--- config.mk ---
export PLATFORM = asap7
export DESIGN_NAME = decode_operand_stage
export DESIGN_NICKNAME = d
export VERILOG_FILES = /design/src/rtl/pipe_pkg.sv /design/src/rtl/instr_field_decode.sv /design/src/rtl/decode_operand_stage.sv
export SDC_FILE = /design/constraint.sdc
export NUM_CORES = 1
export LEC_CHECK = 0
export ABC_AREA = 1
export BUFFER_PORTS_ARGS = -buffer_cell BUFx2_ASAP7_75t_R
export CELL_PAD_IN_SITES_DETAIL_PLACEMENT = 1
export CELL_PAD_IN_SITES_GLOBAL_PLACEMENT = 2
export CORE_MARGIN = 1
export CORE_UTILIZATION = 35
export CORNER = BC
export CTS_BUF_LIST = BUFx4_ASAP7_75t_R BUFx8_ASAP7_75t_R
export CTS_CLUSTER_DIAMETER = 10
export DETAILED_ROUTE_END_ITERATION = 10
export GPL_TIMING_DRIVEN = 0
export MAX_ROUTING_LAYER = M5
export PLACE_DENSITY_LB_ADDON = 0.05
export SLEW_MARGIN = 20
export SYNTH_ARGS = -nofsm -noshare
export SYNTH_HDL_FRONTEND = slang
export SYNTH_HIERARCHICAL = 1
export SYNTH_MINIMUM_KEEP_SIZE = 0
export SYNTH_SLANG_ARGS = --single-unit
--- constraint.sdc ---
# times in ps, capacitances in fF
create_clock -name clk -period 465 [get_ports clk]
set_clock_uncertainty 15 [all_clocks]
set_input_delay 116.25 -clock clk [delete_from_list [all_inputs] [get_ports clk]]
set_output_delay 116.25 -clock clk [all_outputs]
set_load 10 [all_outputs]
--- src/rtl/pipe_pkg.sv ---
// Shared definitions for the decode/operand stage: opcodes, stage states and
// instruction field offsets.
package pipe_pkg;

    localparam logic [3:0] OP_LOAD  = 4'hF;
    localparam logic [3:0] OP_STORE = 4'hE;

    typedef enum logic [1:0] {
        ST_EMPTY = 2'd0,
        ST_WAIT  = 2'd1,
        ST_FULL  = 2'd2
    } stage_state_t;

    function automatic int instr_width(input int reg_aw);
        return 4 + 3 * reg_aw;
    endfunction

    function automatic int addr_width(input int reg_aw);
        return 2 * reg_aw;
    endfunction

    // Field A: ALU dest, and the low end of the LOAD/STORE address.
    function automatic int field_a_lo(input int reg_aw);
        return 4 + 0 * reg_aw;
    endfunction

    // Field B: ALU src1.
    function automatic int field_b_lo(input int reg_aw);
        return 4 + reg_aw;
    endfunction

    // Field C: ALU src2, LOAD dest, STORE data source.
    function automatic int field_c_lo(input int reg_aw);
        return 4 + 2 * reg_aw;
    endfunction

endpackage

--- src/rtl/instr_field_decode.sv ---
// Pure combinational field extraction and operand need-masks for one instruction.
// Sources that the opcode does not read are presented as index 0.
module instr_field_decode
    import pipe_pkg::*;
#(
    parameter int REG_AW  = 4,
    parameter int INSTR_W = 4 + 3 * REG_AW,
    parameter int ADDR_W  = 2 * REG_AW
) (
    input  logic [INSTR_W-1:0] instr,
    output logic [3:0]         opcode,
    output logic [REG_AW-1:0]  dest,
    output logic [REG_AW-1:0]  src1,
    output logic [REG_AW-1:0]  src2,
    output logic [ADDR_W-1:0]  mem_addr,
    output logic               need1,
    output logic               need2,
    output logic               has_dest
);

    localparam int LO_A = field_a_lo(REG_AW);
    localparam int LO_B = field_b_lo(REG_AW);
    localparam int LO_C = field_c_lo(REG_AW);

    logic [REG_AW-1:0] fld_a;
    logic [REG_AW-1:0] fld_b;
    logic [REG_AW-1:0] fld_c;
    logic [ADDR_W-1:0] fld_addr;

    assign fld_a    = instr[LO_A +: REG_AW];
    assign fld_b    = instr[LO_B +: REG_AW];
    assign fld_c    = instr[LO_C +: REG_AW];
    assign fld_addr = instr[LO_A +: ADDR_W];

    always_comb begin
        opcode   = instr[3:0];
        dest     = '0;
        src1     = '0;
        src2     = '0;
        mem_addr = '0;
        need1    = 1'b0;
        need2    = 1'b0;
        has_dest = 1'b0;
        case (instr[3:0])
            OP_LOAD: begin
                mem_addr = fld_addr;
                dest     = fld_c;
                has_dest = 1'b1;
            end
            OP_STORE: begin
                mem_addr = fld_addr;
                src1     = fld_c;
                need1    = 1'b1;
            end
            default: begin
                dest     = fld_a;
                src1     = fld_b;
                src2     = fld_c;
                need1    = 1'b1;
                need2    = 1'b1;
                has_dest = 1'b1;
            end
        endcase
    end

endmodule

--- src/rtl/decode_operand_stage.sv ---
// Decode/operand-fetch stage: holds one instruction, waits for its sources to
// be free, then presents the decoded payload. Write-back bypass: DECODE_BYPASS_EN.
module decode_operand_stage
    import pipe_pkg::*;
#(
    parameter int DATA_W = 16,
    parameter int REG_AW = 4,
    localparam int INSTR_W = instr_width(REG_AW),
    localparam int ADDR_W  = addr_width(REG_AW)
) (
    input  logic               clk,
    input  logic               rst,
    input  logic               in_valid,
    output logic               in_ready,
    input  logic [INSTR_W-1:0] instr,
    output logic [REG_AW-1:0]  src_reg1,
    output logic [REG_AW-1:0]  src_reg2,
    input  logic [DATA_W-1:0]  src_val1,
    input  logic [DATA_W-1:0]  src_val2,
    input  logic               inuse1,
    input  logic               inuse2,
    output logic               claim_valid,
    output logic [REG_AW-1:0]  claim_reg,
    output logic               out_valid,
    input  logic               out_ready,
    output logic [3:0]         opcode,
    output logic [REG_AW-1:0]  dest_reg,
    output logic [DATA_W-1:0]  op_val1,
    output logic [DATA_W-1:0]  op_val2,
    output logic [ADDR_W-1:0]  mem_addr,
    input  logic               flush,
    input  logic               wb_valid,
    input  logic [REG_AW-1:0]  wb_reg,
    input  logic [DATA_W-1:0]  wb_val
);

    stage_state_t       state_reg;
    logic               rst_done_reg;
    logic [INSTR_W-1:0] instr_reg;
    logic [3:0]         opcode_reg;
    logic [REG_AW-1:0]  dest_out_reg;
    logic [DATA_W-1:0]  val1_reg;
    logic [DATA_W-1:0]  val2_reg;
    logic [ADDR_W-1:0]  addr_reg;

    logic [3:0]         dec_opcode;
    logic [REG_AW-1:0]  dec_dest;
    logic [REG_AW-1:0]  dec_src1;
    logic [REG_AW-1:0]  dec_src2;
    logic [ADDR_W-1:0]  dec_addr;
    logic               dec_need1;
    logic               dec_need2;
    logic               dec_has_dest;

    instr_field_decode #(
        .REG_AW  (REG_AW),
        .INSTR_W (INSTR_W),
        .ADDR_W  (ADDR_W)
    ) u_decode (
        .instr    (instr_reg),
        .opcode   (dec_opcode),
        .dest     (dec_dest),
        .src1     (dec_src1),
        .src2     (dec_src2),
        .mem_addr (dec_addr),
        .need1    (dec_need1),
        .need2    (dec_need2),
        .has_dest (dec_has_dest)
    );

    assign src_reg1 = dec_src1;
    assign src_reg2 = dec_src2;

    // Identical sources form one dependency: lane 1 mirrors lane 0's read port.
    logic               same_src;
    logic [1:0]         need;
    logic [1:0]         lane_inuse;
    logic [1:0]         blocked;
    logic [DATA_W-1:0]  lane_val [2];
    logic [DATA_W-1:0]  opnd_val [2];

    assign need          = {dec_need2, dec_need1};
    assign same_src      = dec_need1 && dec_need2 && (dec_src1 == dec_src2);
    assign lane_inuse[0] = inuse1;
    assign lane_inuse[1] = same_src ? inuse1 : inuse2;
    assign lane_val[0]   = src_val1;
    assign lane_val[1]   = same_src ? src_val1 : src_val2;

`ifdef DECODE_BYPASS_EN
    logic [REG_AW-1:0] src_idx [2];
    assign src_idx[0] = dec_src1;
    assign src_idx[1] = dec_src2;
`else
    logic unused_wb;
    assign unused_wb = ^{wb_valid, wb_reg, wb_val};
`endif

    generate
        for (genvar gi = 0; gi < 2; gi++) begin : g_lane
`ifdef DECODE_BYPASS_EN
            logic wb_hit;
            assign wb_hit        = wb_valid && (wb_reg == src_idx[gi]);
            assign blocked[gi]   = need[gi] & lane_inuse[gi] & ~wb_hit;
            assign opnd_val[gi]  = need[gi] ? (wb_hit ? wb_val : lane_val[gi]) : '0;
`else
            assign blocked[gi]   = need[gi] & lane_inuse[gi];
            assign opnd_val[gi]  = need[gi] ? lane_val[gi] : '0;
`endif
        end
    endgenerate

    logic operands_ready;
    logic accept;

    assign operands_ready = (state_reg == ST_WAIT) && (blocked == 2'b00);
    assign in_ready       = rst_done_reg &&
                            ((state_reg == ST_EMPTY) || ((state_reg == ST_FULL) && out_ready));
    assign accept         = in_valid && in_ready;

    // The claim goes out in the same cycle the operands are read, so the
    // scoreboard marks the destination busy as the instruction leaves WAIT.
    assign claim_valid = operands_ready && dec_has_dest && !flush;
    assign claim_reg   = claim_valid ? dec_dest : '0;

    always_ff @(posedge clk or negedge rst) begin
        if (!rst) begin
            state_reg    <= ST_EMPTY;
            rst_done_reg <= 1'b0;
            instr_reg    <= '0;
            opcode_reg   <= '0;
            dest_out_reg <= '0;
            val1_reg     <= '0;
            val2_reg     <= '0;
            addr_reg     <= '0;
        end else begin
            rst_done_reg <= 1'b1;
            if (flush) begin
                state_reg <= ST_EMPTY;
                instr_reg <= '0;
            end else begin
                case (state_reg)
                    ST_EMPTY: begin
                        if (accept) begin
                            state_reg <= ST_WAIT;
                            instr_reg <= instr;
                        end
                    end
                    ST_WAIT: begin
                        if (operands_ready) begin
                            state_reg    <= ST_FULL;
                            opcode_reg   <= dec_opcode;
                            dest_out_reg <= dec_dest;
                            val1_reg     <= opnd_val[0];
                            val2_reg     <= opnd_val[1];
                            addr_reg     <= dec_addr;
                        end
                    end
                    ST_FULL: begin
                        if (out_ready) begin
                            if (accept) begin
                                state_reg <= ST_WAIT;
                                instr_reg <= instr;
                            end else begin
                                state_reg <= ST_EMPTY;
                            end
                        end
                    end
                    default: state_reg <= ST_EMPTY;
                endcase
            end
        end
    end

    assign out_valid = (state_reg == ST_FULL);
    assign opcode    = opcode_reg;
    assign dest_reg  = dest_out_reg;
    assign op_val1   = val1_reg;
    assign op_val2   = val2_reg;
    assign mem_addr  = addr_reg;

endmodule

Yosys cells after proc, flatten, opt, wreduce, memory -nomap -nowiden

Cells that the tools add are included.

Memory bits (read-only): 0
Register bits: 67
Bits in latches: 0
Memories kept: 0
Bits of input ports: 76
Bits in writable memories: 0
Word-level logic and storage cells: 58

Reduce and logical (&&, ||, !) cells: 17
Multipliers: 0
Multiplexer cells: 22
Bitwise operators: 3
Shifts and indexed selects: 0
Order comparisons: 0
Equality and inequality tests: 8
Add/subtract/negate cells: 0
Div/mod/pow operators: 0

Operators with widths:

| cell                 | count |
|---|---|
| $mux W16             | 6 |
| $pmux W16 S2         | 1 |
| $pmux W4 S2          | 2 |
| $eq A4 B4 Y1 const B | 2 |
| $logic_and A1 B1 Y1  | 8 |
| $mux W2              | 4 |
| $mux W4              | 2 |
| $mux W8              | 1 |
| $ne A3 B3 Y1 const B | 2 |
| $pmux W2 S3          | 1 |
| $reduce_and A3 Y1    | 2 |
| $mux W1              | 5 |
| $eq A4 B4 Y1         | 1 |
| $logic_not A2 Y1     | 2 |
| $ne A3 B1 Y1 const B | 1 |
| $reduce_bool A3 Y1   | 1 |
| $and A1 B1 Y1        | 2 |
| $eq A2 B1 Y1 const B | 1 |
| $eq A2 B2 Y1 const B | 1 |
| $reduce_and A2 Y1    | 1 |
| $reduce_or A2 Y1     | 1 |
| $logic_not A1 Y1     | 1 |
| $logic_or A1 B1 Y1   | 1 |
| $not A1 Y1           | 1 |

Longest topological paths before layout

Gate-level depths: netlist of the first run.

Word-level depth: 12
Mapped depth: 15

Hierarchy

Netlist of the first run, hierarchy kept.

Modules (own cells, without submodules):

| module               | area an instance (µm²) | cells each | instances | sequential area each (µm²) |
|---|---|---|---|---|
| decode_operand_stage | 61.644                 | 431        | 1         | 25.398 |
| instr_field_decode   | 4.724                  | 46         | 1         | 0.000 |

Worst setup path before layout of the first run

OpenSTA, ideal clock, no wires.

Kind: register -> output
From: reg instr_reg[2]
To: out claim_reg[0]
Stages on the path, launching flop included: 15
Required time: 333.8 ps
Arrival: 354.5 ps
Slack: -20.8 ps
Buffers on the path: 2
Cells stage by stage: DFFASRHQNx1 -> INVx1 -> NAND2x2 -> NOR2x2 -> BUFx6f -> NOR2x1 -> XOR2x2 -> NOR2x1 -> NAND2x1 -> INVx2 -> NAND3x1 -> AOI21x1 -> BUFx3 -> NAND3x1 -> NOR2x1

Longest elaborated chain between the ends: 12
Elaborated cells between the ends (all ways): 20
Those cells by class: eq/ne (3); mux (8); bitwise (2); reduce/logical (7)

RTL lines:

| element                               | RTL line                    | text |
|---|---|---|
| start, declared                       | decode_operand_stage.sv:39  | `logic [INSTR_W-1:0] instr_reg;` |
| start signal, assigned                | decode_operand_stage.sv:145 | `instr_reg <= instr;` |
| start signal, assigned                | decode_operand_stage.sv:162 | `instr_reg <= instr;` |
| $eq A4 B4 Y1                          | instr_field_decode.sv:44    | `case (instr[3:0])` |
| $reduce_or A2 Y1 (no source line) (*) | --                          |  |
| $mux W4 (*)                           | instr_field_decode.sv:44    |  |
| via src_reg2[1]                       | decode_operand_stage.sv:17  | `output logic [REG_AW-1:0] src_reg2,` |
| $eq A4 B4 Y1 (*)                      | decode_operand_stage.sv:83  | `assign same_src = dec_need1 && dec_need2 && (dec_src1 == dec_src2);` |
| $logic_and A1 B1 Y1 (*)               | decode_operand_stage.sv:83  |  |
| $mux W1 (*)                           | decode_operand_stage.sv:85  | `assign lane_inuse[1] = same_src ? inuse1 : inuse2;` |
| $and A1 B1 Y1 (*)                     | decode_operand_stage.sv:106 | `assign blocked[gi] = need[gi] & lane_inuse[gi];` |
| $logic_not A2 Y1 (*)                  | decode_operand_stage.sv:115 | `assign operands_ready = (state_reg == ST_WAIT) && (blocked == 2'b00);` |
| $logic_and A1 B1 Y1 (*)               | decode_operand_stage.sv:115 |  |
| $logic_and A1 B1 Y1 (*) (2 in a row)  | decode_operand_stage.sv:122 | `assign claim_valid = operands_ready && dec_has_dest && !flush;` |
| $mux W4 (*)                           | decode_operand_stage.sv:123 | `assign claim_reg = claim_valid ? dec_dest : '0;` |
| end, declared                         | decode_operand_stage.sv:23  | `output logic [REG_AW-1:0] claim_reg,` |

The timed path passes the listed nets; every way through them passes the cells marked *.

Final worst setup path of the first run

From: reg instr_reg[3]
To: out claim_reg[2]

Elaborated cells between the ends (all ways): 20
Those cells by class: eq/ne (3); mux (8); bitwise (2); reduce/logical (7)

RTL lines:

| element                              | RTL line                    | text |
|---|---|---|
| $eq A4 B4 Y1 (*)                     | instr_field_decode.sv:44    |  |
| $mux W1 (*)                          | instr_field_decode.sv:44    |  |
| via dec_need1                        | decode_operand_stage.sv:51  | `logic dec_need1;` |
| $logic_and A1 B1 Y1 (2 in a row)     | decode_operand_stage.sv:83  |  |
| $mux W1                              | decode_operand_stage.sv:85  |  |
| $and A1 B1 Y1                        | decode_operand_stage.sv:106 |  |
| $logic_not A2 Y1 (*)                 | decode_operand_stage.sv:115 |  |
| $logic_and A1 B1 Y1 (*)              | decode_operand_stage.sv:115 |  |
| $logic_and A1 B1 Y1 (*) (2 in a row) | decode_operand_stage.sv:122 |  |
| $mux W4 (*)                          | decode_operand_stage.sv:123 |  |

Marks and branches as above.

==> results.json, run 1 <==
{
  "status": "complete, no violations",
  "p_per_area_nw_per_um2": 10200,
  "fmax_ghz": 2.21,
  "required_ps": 334,
  "cp_max_fo": 9,
  "slew_headroom_pct": 78.5,
  "place_congestion": 0.580,
  "rows": 50,
  "dp_hpwl_um": 1270,
  "die_w_um": 15.8,
  "p_leak_nw": 45.1,
  "core_um2": 185,
  "slowest_stage": "DFFASRHQNx1",
  "drive_gt1_share_pct": 34.0,
  "vias": 4842,
  "grt_overflow": 0,
  "tightest_slew_ps": 68.9,
  "clockRootBuffer": "BUFx4",
  "maxCapViolations": 0,
  "initial_utilization_pct": 35.8,
  "setup_tns_ps": 0,
  "numCtsBuffers": 9,
  "fin_crit_sh_pct": 97.2,
  "grt_pass1_wl_um": 2570,
  "ctsHoldBuffers": 0,
  "avgRoutedWirePerCell_um": 2.07,
  "slew_violations": 0,
  "clock_path_buffers": 2,
  "syn-cell-area_um2": 66.4,
  "syn_area_per_cell_um2": 0.139,
  "worst-setup-path-type": "reg -> out",
  "synth-seq-cells": 67,
  "dieArea_um2": 249,
  "drt_wl_total_um": 1640,
  "hold_class": "reg -> reg",
  "io_buffers": 116,
  "min_period_ps": 452,
  "cts_sinks": 67,
  "fp.dieH_um": 15.8,
  "crit_path_frequent_cell": "BUFx6f",
  "hold_viol_final": 0,
  "first_global_vias": 4894,
  "path_clk_slew_ps": 19,
  "cp_slowest_stage_delay_ps": 44,
  "antenna_cells": 0,
  "worstPathCellList": "INVx2 -> AND2x2 -> NAND2x1 -> BUFx6f -> NAND2x1 -> NOR2x2 -> NAND2x2 -> INVx3 -> NAND3x1 -> AOI21x1 -> BUFx6f -> NAND3x2 -> NOR2x2 -> BUFx6f",
  "htreeDepth": 3,
  "ys_warn_count": 33,
  "layout.nets": 765,
  "vias_per_cell": 6.10,
  "syn_inst": 477,
  "io_pins": 139,
  "utilization_pct": 46.2,
  "end_kind": "output pin",
  "dr.pass1.iters": 3,
  "drc": 0,
  "start_kind": "register",
  "cts_tree": "done",
  "syn_to_final_growth_pct": 28.8,
  "clock_latency_ps": 47,
  "peakVddDrop_mv": 2.16,
  "setup_viol": 0,
  "antenna_left": 0,
  "worstPathBufferInverterCount": 5,
  "ys_types": 25,
  "crit_family": "simple AND/OR/NAND/NOR gates",
  "critPathArrivalTime_ps": 321,
  "drtIter0Drc": 88,
  "grt_start_max_net_pins": 68,
  "ys_seq_area_share_pct": 38.3,
  "grtUsageTotal_pct": 10.8
}
## layout by cell type (no fill, tap or decap)
cell,count
INVx3,3
AND2x4,5
BUFx6f,10
NAND3x1,65
AND2x2,21
AOI21x1,20
BUFx4,11
BUFx2,141
AO22x1,16
TIEHIx1,68
OAI22x1,1
NOR2x2,10
INVx5,1
OR2x2,1
NOR2x1,5
OAI21x1,66
NAND2x1,69
NAND2x2,3
BUFx16f,2
INVx4,1
XNOR2x2,1
BUFx3,15
AO21x1,1
DFFASRHQNx1,67
XOR2x2,3
INVx2,6
NAND3x2,2
AND3x1,2
INVx1,78
## stage by stage
stage               instance area [um^2]  setup slack [ps]  hold WS [ps]  total power (W)  instances
detailed placement                  81.3             -6.68          30.6         0.000730        760
finish                              85.5              13.3          30.3         0.000875        794
global route                        85.5             -1.06          32.4         0.000906        794
global placement                    81.3             -4.08          30.1         0.000726        760
CTS                                 84.0              2.41          31.0         0.000879        786
floorplan                           69.9             0.690          32.0         0.000635        544
## report_power, final
group          switching, W  internal [W]  total [W]  leakage, nW
sequential        0.0000146      0.000232   0.000247         7.09
clock             0.0000834     0.0000611   0.000145         1.07
combinational      0.000351      0.000132   0.000484         36.9
## per-layer routing
| layer | global-route usage (%) | vias to the layer above | routed length, um |
|---|---|---|---|
| M7 | - | - | 0 |
| M6 | - | 0 | 0 |
| M5 | 3.04 | 0 | 81 |
| M4 | 2.00 | 80 | 96 |
| M3 | 16.4 | 198 | 782 |
| M2 | 19.3 | 2705 | 684 |
| M1 | - | 1859 | - |
## worst paths after layout
kind                         startpoint            to  slack, ps  cells past startpoint
max                        instr_reg[3]  claim_reg[2]         13                     14
min                         op_val1[13]   op_val1[13]         30                      3
max reg2reg                instr_reg[3]    op_val2[3]        150                     14
min reg2reg                 op_val1[13]   op_val1[13]         30                      3
max in group asynchronous           rst   op_val1[12]        334                      2
min in group asynchronous           rst    op_val2[2]         53                      1
## cell usage after synthesis
master	instances	area share (%)
DFFASRHQNx1	67	38
TIEHIx1	1	0.066
NAND3x2	1	0.44
NOR2x1	13	1.7
AO21x1	1	0.13
XNOR2x2	1	0.24
OR2x2	1	0.13
AO22x1	16	3.2
BUFx3	2	0.26
AOI21x1	20	3.5
NOR2x2	2	0.44
INVx2	1	0.088
BUFx2	30	3.3
AND2x4	5	1.1
NAND2x1	70	9.2
INVx3	1	0.11
AND3x1	2	0.26
AND2x2	21	2.8
OAI22x1	1	0.22
NAND3x1	66	16
OAI21x1	66	12
INVx1	82	5.4
XOR2x2	3	0.72
NAND2x2	2	0.44
BUFx6f	2	0.44
## tightest hold or removal path: cells and delay by family (launching register included)
family / cells / cell delay, ps
AOI/OAI and AO/OA: 1 / 6
buffers and inverters: 1 / 8
DFF: 1 / 39
and+or+nand+nor: 1 / 6
## cell families after synthesis
kind of cell	Yosys count	synth area share [%]
and+or+nand+nor	183	32.5
buffers and inverters	118	9.60
AOI/OAI and AO/OA	104	18.6
DFF	67	38.3
xor gates and xnor gates	4	0.967
other	1	0.0659
## area by class of cell
type / instances / area, um^2
buffer: 34 / 2.77
clock buffer: 11 / 1.12
clock inverter: 5 / 0.350
fill: 1258 / 99.7
inverter: 84 / 3.82
multi-input combinational: 291 / 35.2
sequential: 67 / 25.4
tap: 100 / 2.92
tie: 68 / 2.97
timing repair buffer: 134 / 10.9
## repair_timing
action / CTS / global route
setup buffers: 10 / 6
setup endpoints to repair: 5 / 5
gates resized for setup: 10 / 10
pin swaps: 8 / 6
(Power assumes the default switching activity.)
==> run 2: changes to the inputs <==
==> constraint.sdc (replaced) <==
# times in ps, capacitances in fF
create_clock -name clk -period 465 [get_ports clk]
set_clock_uncertainty 15 [all_clocks]
set_input_delay 69.75 -clock clk [delete_from_list [all_inputs] [get_ports clk]]
set_output_delay 69.75 -clock clk [all_outputs]
set_load 10 [all_outputs]
==> results.json, run 2 (same netlist as run 1, synthesis figures left out) <==
{
  "fin_hold_ws_ps": 10.8,
  "min_period_ps": 444,
  "die_w_um": 15.8,
  "peakVddDrop_mv": 1.88,
  "cp_slowest_stage_delay_ps": 40,
  "grt_pass1_wl_um": 2510,
  "layout_commonest_cell": "BUFx2",
  "maxCapViolations": 0,
  "numCtsBuffers": 9,
  "slew_violations": 0,
  "required_ps": 380,
  "hold_class": "in -> async",
  "critPathArrivalTime_ps": 360,
  "io_buffers": 116,
  "slew_headroom_pct": 78.9,
  "fin_crit_sh_pct": 95.6,
  "drc": 0,
  "worstPathBufferInverterCount": 5,
  "clockRootBuffer": "BUFx4",
  "first_global_vias": 4779,
  "p_leak_nw": 42.5,
  "hold_viol_final": 0,
  "grt_start_max_net_pins": 68,
  "design_area_um2": 83.6,
  "rows": 50,
  "antenna_left": 0,
  "crit_path_frequent_cell": "NOR2x1",
  "crit_family": "simple AND/OR/NAND/NOR gates",
  "dpl_cell_area_um2": 80.7,
  "dp_hpwl_um": 1260,
  "drt_wl_total_um": 1630,
  "grt_setup_unrepaired": "no",
  "worstPathCellList": "INVx1 -> INVx3 -> NOR2x1 -> NAND2x2 -> OAI21x1 -> XOR2x2 -> NOR2x1 -> NAND2x1 -> INVx3 -> NAND3x1 -> AOI21x1 -> BUFx6f -> NAND3x2 -> NOR2x1 -> BUFx3",
  "p_per_area_nw_per_um2": 10500,
  "htreeDepth": 3,
  "cts_tree": "done",
  "fmax_ghz": 2.25,
  "cts_sinks": 67,
  "antenna_cells": 0,
  "setup_viol": 0,
  "avgRoutedWirePerCell_um": 2.08,
  "setup_tns_ps": 0,
  "layout_common_cells": "141 x BUFx2, 82 x INVx1, 70 x NAND2x1",
  "syn_to_final_growth_pct": 25.9,
  "core_um2": 185,
  "clock_latency_ps": 47,
  "status": "complete, no violations",
  "slowest_stage": "DFFASRHQNx1",
  "vias_per_cell": 6.12,
  "path_clk_slew_ps": 17,
  "start_kind": "register",
  "dr.pass1.iters": 3,
  "io_pins": 139,
  "clock_path_buffers": 2,
  "vias": 4776,
  "tightest_slew_ps": 67.4,
  "fp.dieH_um": 15.8,
  "timing.final.ws_setup_ps": 20.5,
  "drive_gt1_share_pct": 30.8,
  "worst-setup-path-type": "reg -> out",
  "grtUsageTotal_pct": 10.6,
  "end_kind": "output pin",
  "grt_overflow": 0,
  "drtIter0Drc": 59,
  "layout.nets": 752,
  "place_congestion": 0.623,
  "initial_utilization_pct": 35.8,
  "dieArea_um2": 249,
  "cp_max_fo": 10,
  "dp_slack_ps": 28.7
}
==> run 2: changes by cell type in the layout (fill, tap and decap cells not counted), moves of 2 or more <==
cell,delta
NOR2x2,-8
NOR2x1,+8
BUFx3,-7
INVx2,-4
BUFx8,+2
BUFx6f,-6
INVx1,+4
==> run 2: per-stage QoR <==
| step | utilization, % | std cells | power [W] |
|---|---|---|---|
| 3_3_place_gp | 43.6 | 760 | 0.000724 |
| 5_1_grt | 45.1 | 781 | 0.000912 |
| 2_1_floorplan | - | 544 | 0.000634 |
| 3_5_place_dp | 43.6 | 760 | 0.000728 |
| 6_report | 45.1 | 781 | 0.000880 |
| 4_1_cts | 44.7 | 778 | 0.000886 |
==> run 2: cell type report <==
class	instances	area, um^2
Tap cell	100	2.92
Fill cell	1255	102
Multi-Input combinational cell	291	34.7
Inverter	84	3.73
Clock inverter	4	0.292
Tie cell	68	2.97
Sequential cell	67	25.4
Timing Repair Buffer	121	9.49
Buffer	34	2.71
Clock buffer	12	1.37
==> run 2: where the power goes <==
group | internal [W] | switching [W] | leakage [nW] | total [W]
Combinational | 0.000128 | 0.000348 | 34.2 | 0.000476
Clock | 0.0000745 | 0.0000826 | 1.26 | 0.000157
Sequential | 0.000232 | 0.0000144 | 7.09 | 0.000247
==> run 2: routing by layer <==
| layer | vias to the layer above | track usage [%] | wire [um] |
|---|---|---|---|
| M1 | 1833 | - | - |
| M2 | 2652 | 18.9 | 680 |
| M3 | 211 | 15.8 | 771 |
| M4 | 80 | 1.86 | 87 |
| M5 | 0 | 3.32 | 86 |
| M6 | 0 | - | 0 |
| M7 | - | - | 0 |
==> run 2: path summary, 6_finish.rpt <==
| check | from | endpoint | slack, ps | cells past startpoint |
|---|---|---|---|---|
| hold / removal | rst | op_val2[4] | 11 | 1 |
| hold reg to reg | op_val2[12] | op_val2[12] | 30 | 3 |
| max in group asynchronous | rst | op_val2[8] | 346 | 3 |
| setup reg to reg | instr_reg[1] | mem_addr[5] | 132 | 14 |
| min in group clk | instr[15] | instr_reg[15] | 17 | 2 |
| setup / recovery | instr_reg[1] | claim_reg[2] | 21 | 15 |
==> run 2: what timing repair did <==
item / 4_1_cts / 5_1_grt
pin swaps: 1 / 3
setup buffers: 2 / 1
setup endpoints to repair: 5 / 5
hold buffers: 0 / 0
endpoints found under the hold margin: 0 / 0
gates resized for setup: 2 / 8
